[src/rtl/twos_comp_serial_ctrl.sv]
// Drives a bit-serial two's complement converter from a parallel valid/ready word port.
// Optional overflow flag: define TWOS_COMP_OVF_DETECT_EN.
module twos_comp_serial_ctrl #(
    parameter int WIDTH    = 8,
    parameter int CONV_LAT = 0
) (
    input  logic             clk,
    input  logic             reset,
    input  logic [WIDTH-1:0] in_data,
    input  logic             in_valid,
    output logic             in_ready,
    output logic [WIDTH-1:0] out_data,
    output logic             out_valid,
    input  logic             out_ready,
    output logic             conv_reset,
    output logic             conv_in,
    input  logic             conv_out,
    output logic             busy,
    output logic             ovf
);
    localparam int CW = $clog2(WIDTH);
    localparam logic [CW-1:0] LAST = CW'(WIDTH - 1);

    typedef enum logic [2:0] {
        IDLE,
        CLR,
        SHIFT,
        DRAIN,
        DONE
    } state_t;

    state_t           state;
    logic [WIDTH-1:0] word;
    logic [WIDTH-1:0] result;
    logic [WIDTH-1:0] captured;
    logic [CW-1:0]    cnt;
    logic             sample;
    logic             last;

    assign in_ready = (state == IDLE);
    assign busy     = (state != IDLE);
    assign last     = (cnt == LAST);
    assign captured = {conv_out, result[WIDTH-1:1]};

    // A registered converter shows stale output in the first SHIFT cycle.
    assign sample = (state == DRAIN) ||
                    ((state == SHIFT) && ((CONV_LAT == 0) || (cnt != '0)));

    always_ff @(posedge clk) begin
        if (!reset) begin
            state      <= IDLE;
            out_data   <= '0;
            out_valid  <= 1'b0;
            conv_in    <= 1'b0;
            conv_reset <= 1'b1;
            cnt        <= '0;
            word       <= '0;
            result     <= '0;
        end else begin
            if (sample) begin
                result <= captured;
            end
            unique case (state)
                IDLE: begin
                    if (in_valid) begin
                        word  <= in_data;
                        state <= CLR;
                    end
                end
                CLR: begin
                    conv_reset <= 1'b0;
                    conv_in    <= word[0];
                    word       <= word >> 1;
                    cnt        <= '0;
                    state      <= SHIFT;
                end
                SHIFT: begin
                    conv_in <= word[0];
                    word    <= word >> 1;
                    cnt     <= cnt + 1'b1;
                    if (last) begin
                        conv_in <= 1'b0;
                        if (CONV_LAT == 0) begin
                            out_data   <= captured;
                            out_valid  <= 1'b1;
                            conv_reset <= 1'b1;
                            state      <= DONE;
                        end else begin
                            state <= DRAIN;
                        end
                    end
                end
                DRAIN: begin
                    out_data   <= captured;
                    out_valid  <= 1'b1;
                    conv_reset <= 1'b1;
                    state      <= DONE;
                end
                DONE: begin
                    if (out_ready) begin
                        out_valid <= 1'b0;
                        state     <= IDLE;
                    end
                end
                default: state <= IDLE;
            endcase
        end
    end

`ifdef TWOS_COMP_OVF_DETECT_EN
    localparam logic [WIDTH-1:0] MIN_NEG = {1'b1, {(WIDTH-1){1'b0}}};

    logic ovf_q;

    always_ff @(posedge clk) begin
        if (!reset) begin
            ovf_q <= 1'b0;
        end else if ((state == IDLE) && in_valid) begin
            ovf_q <= (in_data == MIN_NEG);
        end else if ((state == DONE) && out_ready) begin
            ovf_q <= 1'b0;
        end
    end

    assign ovf = ovf_q;
`else
    assign ovf = 1'b0;
`endif

endmodule
[config.mk]
export PLATFORM = asap7
export DESIGN_NAME = twos_comp_serial_ctrl
export DESIGN_NICKNAME = d
export VERILOG_FILES = /design/src/rtl/twos_comp_serial_ctrl.sv
export SDC_FILE = /design/constraint.sdc
export NUM_CORES = 1
export LEC_CHECK = 0
export BUFFER_PORTS_ARGS = -buffer_cell BUFx4_ASAP7_75t_R
export CAP_MARGIN = 30
export CORE_MARGIN = 0.5
export CORE_UTILIZATION = 40
export CORNER = TC
export DETAILED_ROUTE_END_ITERATION = 8
export GPL_ROUTABILITY_DRIVEN = 0
export GPL_TIMING_DRIVEN = 1
export PLACE_DENSITY_LB_ADDON = 0.25
export SLEW_MARGIN = 20
export SYNTH_ARGS = -nofsm -noshare
export SYNTH_HDL_FRONTEND = slang
export SYNTH_SLANG_ARGS = --single-unit
[constraint.sdc]
# times in ps, capacitances in fF
create_clock -name clk -period 270 [get_ports clk]
set_clock_uncertainty 20 [all_clocks]
set_input_delay 54 -clock clk [delete_from_list [all_inputs] [get_ports clk]]
set_output_delay 54 -clock clk [all_outputs]
set_load 1 [all_outputs]
==> results of run 1 <==
==> cells in the mapped netlist, types with 3 or more instances <==
cell	n	area [µm²]
AND2x2	4	0.350
AND3x1	3	0.262
AND4x1	3	0.306
AO21x1	19	1.66
BUFx2	6	0.437
BUFx6f	6	0.875
DFFHQNx1	32	9.33
INVx1	27	1.18
NAND2x1	21	1.84
NOR2x1	7	0.612
OA211x2	22	2.57
OA21x2	4	0.408
OR3x1	6	0.525
==> metal layers <==
metal  routed length [µm]  up-vias
M7                      0        -
M6                      0        0
M5                     11        0
M4                     29       13
M3                    167       77
M2                    150      818
M1                      -      641
==> power by group through the flow <==
stage,clock network (mW),logic [mW],registers (mW)
6_report,0.124,0.260,0.224
5_1_grt,0.129,0.273,0.226
4_1_cts,0.126,0.255,0.224
3_5_place_dp,0,0.234,0.236
3_3_place_gp,0,0.231,0.235
2_1_floorplan,0,0.235,0.231
==> stage by stage <==
stage	instances	cell area [µm²]	util, %	hold WS (ps)	power [mW]
4_1_cts	259	27.0	49.7	11.6	0.604
6_report	260	27.1	49.9	12.4	0.608
2_1_floorplan	175	22.6	-	36.6	0.466
3_3_place_gp	246	25.5	46.9	38.3	0.466
3_5_place_dp	246	25.5	46.9	39.6	0.470
5_1_grt	260	27.1	49.9	11.4	0.628
==> timing repair <==
item | in CTS | in global routing
gates resized for setup | 1 | 2
setup buffers | 5 | 1
pin swaps | 1 | 1
setup endpoints to repair | 2 | 1
==> logic make-up after synthesis <==
group                     Yosys count  share of synthesized area [%]
xor gates and xnor gates            1                          0.708
AOI/OAI and AO/OA                  52                           24.9
buffers and inverters              41                           13.3
other                               1                          0.193
and+or+nand+nor                    48                           19.7
DFF                                32                           41.2
==> state kept, by name, summed over array words and instances, names as in the netlist <==
name        flops
word            8
conv_reset      1
state           3
result          7
conv_in         1
out_data        8
cnt             3
out_valid       1
==> area by class of cell <==
class	count	area (µm²)
inverters	27	1.20
clock buffers	7	1.01
multi-input cells	101	10.2
clock inverters	1	0.0729
tie cells	1	0.0437
fillers	283	27.2
repair buffers	37	3.62
well taps	54	1.57
flip-flops and latches	32	9.35
==> final timing paths <==
kind / cells past startpoint / startpoint / to / slack [ps]
worst min register to register: 1 / out_valid$_SDFFE_PN0P_ / out_valid$_SDFFE_PN0P_ / 38
worst max register to register: 5 / state[1]$_SDFFE_PN0P_ / word[7]$_SDFFE_PN0P_ / 11
worst max-delay path: 5 / state[1]$_SDFFE_PN0P_ / word[7]$_SDFFE_PN0P_ / 11
worst min-delay path: 2 / reset / conv_reset$_SDFFE_PN1P_ / 12
==> impl_metrics.env, run 1 <==
export IMPL_m4_usage_pct=2.79
export IMPL_fp_dieH_um=8.52
export IMPL_viasPerCell=5.96
export IMPL_grt_start_max_net_pins=32
export IMPL_nets=218
export IMPL_mostFrequentLayoutCell="DFFHQNx1"
export IMPL_slowest_stage="DFFHQNx1"
export IMPL_start_kind="flop"
export IMPL_die_width_um=8.52
export IMPL_syn_avg_cell_area_um2=0.129
export IMPL_hold_violations=0
export IMPL_grt_busiest_layer="M2"
export IMPL_grt_pass1_vias=1470
export IMPL_layout_common_cells="31 x DFFHQNx1, 26 x INVx1, 24 x BUFx4"
export IMPL_rsz0062_at_grt="false"
export IMPL_switching_power_uw=192
export IMPL_ios=27
export IMPL_yosys_register_bits=32
export IMPL_ys_flop_type="DFFHQNx1"
export IMPL_drc_errors=0
export IMPL_dieArea_um2=72.6
export IMPL_cts_hold_buf=0
export IMPL_numCtsBuffers=5
export IMPL_setup_ws_ps=11.4
export IMPL_tightest_slew_ps=115
export IMPL_fin_crit_sh_pct=95.8
export IMPL_routedWlPerCell_um=1.38
export IMPL_slew_viol_final=0
export IMPL_worstSetupPathType="reg2reg"
export IMPL_drive_gt1_share_pct=39.3
export IMPL_swShare_pct=31.6
export IMPL_min_period_ps=259
export IMPL_use_m2_pct=15.0
export IMPL_yosys_warnings=1
export IMPL_crit_fanout=15
export IMPL_place_port_buffers=25
export IMPL_grt_util_m3_pct=13.5
export IMPL_endpoint_kind="flop"
export IMPL_dp_slack_ps=6.61
export IMPL_seqPwrFrac_pct=36.9
export IMPL_ant_nets=0
export IMPL_setup_violations=0
export IMPL_crit_path_cell_trace="BUFx3 -> NAND2x1 -> OAI21x1 -> AO32x1 -> AND2x2"
export IMPL_clk_latency_ps=51
export IMPL_overflow=0
export IMPL_vias=1549
export IMPL_maxCapViolCount=0
export IMPL_grtUsageTotal_pct=6.92
export IMPL_cts_max_path_buffers=2
export IMPL_worstHoldPathType="in2reg"
export IMPL_dpl_hpwl_um=255
export IMPL_netlist_area_um2=22.6
export IMPL_syn_inst=175
export IMPL_grt_first_pass_wirelength_um=621
export IMPL_internal_power_uw=416
export IMPL_core_um2=54.3
export IMPL_synth_fp_nets=188
export IMPL_worstPathRequired_ps=290
export IMPL_initial_core_util_pct=41.7
export IMPL_htreeDepth=2
export IMPL_async_reset_ff_share_pct=0
export IMPL_p_leak_nw=25.5
export IMPL_status="complete, no violations"
export IMPL_cts_tree="built"
export IMPL_fmax_mhz=3870
export IMPL_antennaDiodeCount=0
export IMPL_p_per_area_nw_per_um2=22400
export IMPL_max_stage_delay_ps=63
export IMPL_cts_root_buf="BUFx2"
export IMPL_combPwrFrac_pct=42.8
export IMPL_pwr_share_clk_pct=20.4
export IMPL_drt_iter0_markers=69
export IMPL_ir_drop_v=0.00393
export IMPL_rows=27
export IMPL_clk_pin_slew_ps=34
export IMPL_worstPathArrival_ps=279
export IMPL_crit_buf_inv=1
export IMPL_setup_tns_ps=0
export IMPL_cp_top_family="compound AO/OA/AOI/OAI gates"
export IMPL_synth_seq_area_share_pct=41.2
export IMPL_wl_um=358
export IMPL_relSlewSlack_pct=64.1
export IMPL_first_pass_iters=2
export IMPL_cts_sinks=32
export IMPL_syn_to_final_growth_pct=19.7
export IMPL_ys_types=25
(Power assumes the default switching activity.)
==> run 2, diff against run 1 <==
--- a/config.mk
+++ b/config.mk
@@ -5,6 +5,7 @@
 export SDC_FILE = /design/constraint.sdc
 export NUM_CORES = 1
 export LEC_CHECK = 0
+export ABC_AREA = 1
 export BUFFER_PORTS_ARGS = -buffer_cell BUFx4_ASAP7_75t_R
 export CAP_MARGIN = 30
 export CORE_MARGIN = 0.5
==> impl_metrics.env, run 2 <==
export IMPL_status="complete, no violations"
export IMPL_crit_fanout=4
export IMPL_netlist_area_um2=24.8
export IMPL_initial_core_util_pct=42.1
export IMPL_cp_common_cell="BUFx6f"
export IMPL_clk_latency_ps=50
export IMPL_drive_gt1_share_pct=30.2
export IMPL_synth_fp_nets=215
export IMPL_synth_seq_area_share_pct=37.7
export IMPL_fp_dieH_um=8.87
export IMPL_ys_types=22
export IMPL_layoutNonFillerInstCount=304
export IMPL_ant_nets=0
export IMPL_worstHoldPathType="in2reg"
export IMPL_multi_input_area_um2=12.4
export IMPL_cts_root_buf="BUFx2"
export IMPL_core_um2=58.8
export IMPL_rsz0062_at_grt="true"
export IMPL_async_reset_ff_share_pct=0
export IMPL_hold_ws_ps=5.86
export IMPL_reg_largest_list="out_data x8, word x8, result x7"
export IMPL_routedWlPerCell_um=1.22
export IMPL_tightest_slew_ps=109
export IMPL_worstPathArrival_ps=187
export IMPL_ys_flop_type="DFFHQNx1"
export IMPL_wl_m2_um=154
export IMPL_netlist_area_leader_share_pct=37.7
export IMPL_drt_iter0_markers=30
export IMPL_slowest_stage="DFFHQNx1"
export IMPL_yosys_warnings=1
export IMPL_yosys_register_bits=32
export IMPL_m3_length_um=183
export IMPL_clk_pin_slew_ps=30
export IMPL_seq_area_um2=9.35
export IMPL_drc_errors=0
export IMPL_start_kind="flop"
export IMPL_hold_violations=0
export IMPL_wl_m4_um=19
export IMPL_vias=1636
export IMPL_cts_tree="built"
export IMPL_setup_violations=0
export IMPL_max_stage_delay_ps=62
export IMPL_min_period_ps=261
export IMPL_worstPathRequired_ps=196
export IMPL_p_per_area_nw_per_um2=10700
export IMPL_ir_drop_v=0.00246
export IMPL_maxCapViolCount=0
export IMPL_nets=260
export IMPL_p_leak_nw=28.7
export IMPL_htreeDepth=2
export IMPL_syn_avg_cell_area_um2=0.123
export IMPL_yosys_area_top_type="DFFHQNx1"
export IMPL_first_pass_iters=2
export IMPL_dieArea_um2=78.6
export IMPL_overflow=0
export IMPL_setup_tns_ps=0
export IMPL_layout_common_cells="42 x INVx1, 36 x NOR2x1, 34 x OAI21x1"
export IMPL_cts_hold_buf=0
export IMPL_grt_first_pass_wirelength_um=633
export IMPL_viasPerCell=5.38
export IMPL_grt_start_max_net_pins=24
export IMPL_die_width_um=8.87
export IMPL_ys_top_cells_by_area="DFFHQNx1 38%, OAI21x1 16%, NOR2x1 13%, INVx1 7.4%, OA21x2 5.8%"
export IMPL_fillers=334
export IMPL_fmax_mhz=3840
export IMPL_antennaDiodeCount=0
export IMPL_ios=27
export IMPL_rows=28
export IMPL_syn_inst=202
export IMPL_numCtsBuffers=5
export IMPL_relSlewSlack_pct=65.8
export IMPL_dp_cells=284
export IMPL_fin_crit_sh_pct=96.5
export IMPL_grtUsageTotal_pct=6.41
export IMPL_mostFrequentLayoutCell="INVx1"
export IMPL_endpoint_kind="output pin"
export IMPL_place_port_buffers=25
export IMPL_grt_pass1_vias=1556
export IMPL_power_uw=332
export IMPL_synth_top_cells_by_count="42 x INVx1, 36 x NOR2x1, 34 x OAI21x1"
export IMPL_synth_most_common_cell="INVx1"
export IMPL_worstSetupPathType="reg2out"
export IMPL_dpl_hpwl_um=272
export IMPL_setup_ws_ps=9.49
export IMPL_cts_sinks=32
export IMPL_wl_um=370
export IMPL_slew_viol_final=0
export IMPL_dp_slack_ps=1.35
export IMPL_cts_max_path_buffers=2
export IMPL_crit_path_cell_trace="BUFx6f -> NAND2x2 -> NOR2x2 -> BUFx6f"
export IMPL_syn_to_final_growth_pct=24.7
-- run 2: cell families (layout without fill, tap and decap cells) --
family	after synthesis	count (layout)	share of synthesized area (%)
AOI/OAI and AO/OA	63	63	28.3
buffers and inverters	51	97	12.0
DFF	32	32	37.7
other	1	1	0.177
and+or+nand+nor	55	55	21.8
-- run 2: worst paths after layout --
kind,startpoint,end,slack [ps],depth (start not counted)
max,state[1]$_SDFFE_PN0P_,in_ready,9,4
min,in_valid,state[0]$_SDFFE_PN0P_,6,2
max reg2reg,state[2]$_SDFFE_PN0P_,out_data[1]$_SDFFE_PN0P_,17,7
min reg2reg,conv_reset$_SDFFE_PN1P_,conv_reset$_SDFFE_PN1P_,32,1
-- run 2: cell type report --
| type | count | area share [%] |
|---|---|---|
| sequential | 32 | 30.3 |
| tie | 1 | 0.142 |
| multi-input combinational | 118 | 40.2 |
| inverter | 44 | 6.90 |
| clock inverter | 1 | 0.236 |
| tap | 56 | 5.29 |
| timing repair buffer | 45 | 14.9 |
| clock buffer | 7 | 2.08 |
-- run 2: stage by stage --
stage / utilization (%) / area [µm²]
6_report: 52.5 / 30.9
5_1_grt: 52.5 / 30.9
4_1_cts: 51.6 / 30.3
3_5_place_dp: 49.0 / 28.8
3_3_place_gp: 49.0 / 28.8
2_1_floorplan: - / 24.8
-- run 2: worst max-delay path, delay by kind of cell (launching register included) --
kind	cells	cell delay (ps)
buffers and inverters	2	44
and+or+nand+nor	2	29
DFF	1	62
-- run 2: per-layer routing --
layer  vias up  GRT usage [%]  part of all wire [%]
M7           -              0                     0
M6           0              0                     0
M5           0           2.71                   3.5
M4          19           2.70                   5.1
M3          46           12.0                    49
M2         859           14.1                    42
M1         712              -                     -
-- run 2: power breakdown --
part           internal, mW  switching, mW
sequential            0.154        0.00379
combinational        0.0383         0.0482
clock                0.0394         0.0480
total                 0.232          0.100
-- run 2: repair_timing --
item / in CTS / in global routing
setup buffers: 7 / 5
pin swaps: 2 / 2
endpoints found under the setup margin: 2 / 2
gates resized for setup: 6 / 5
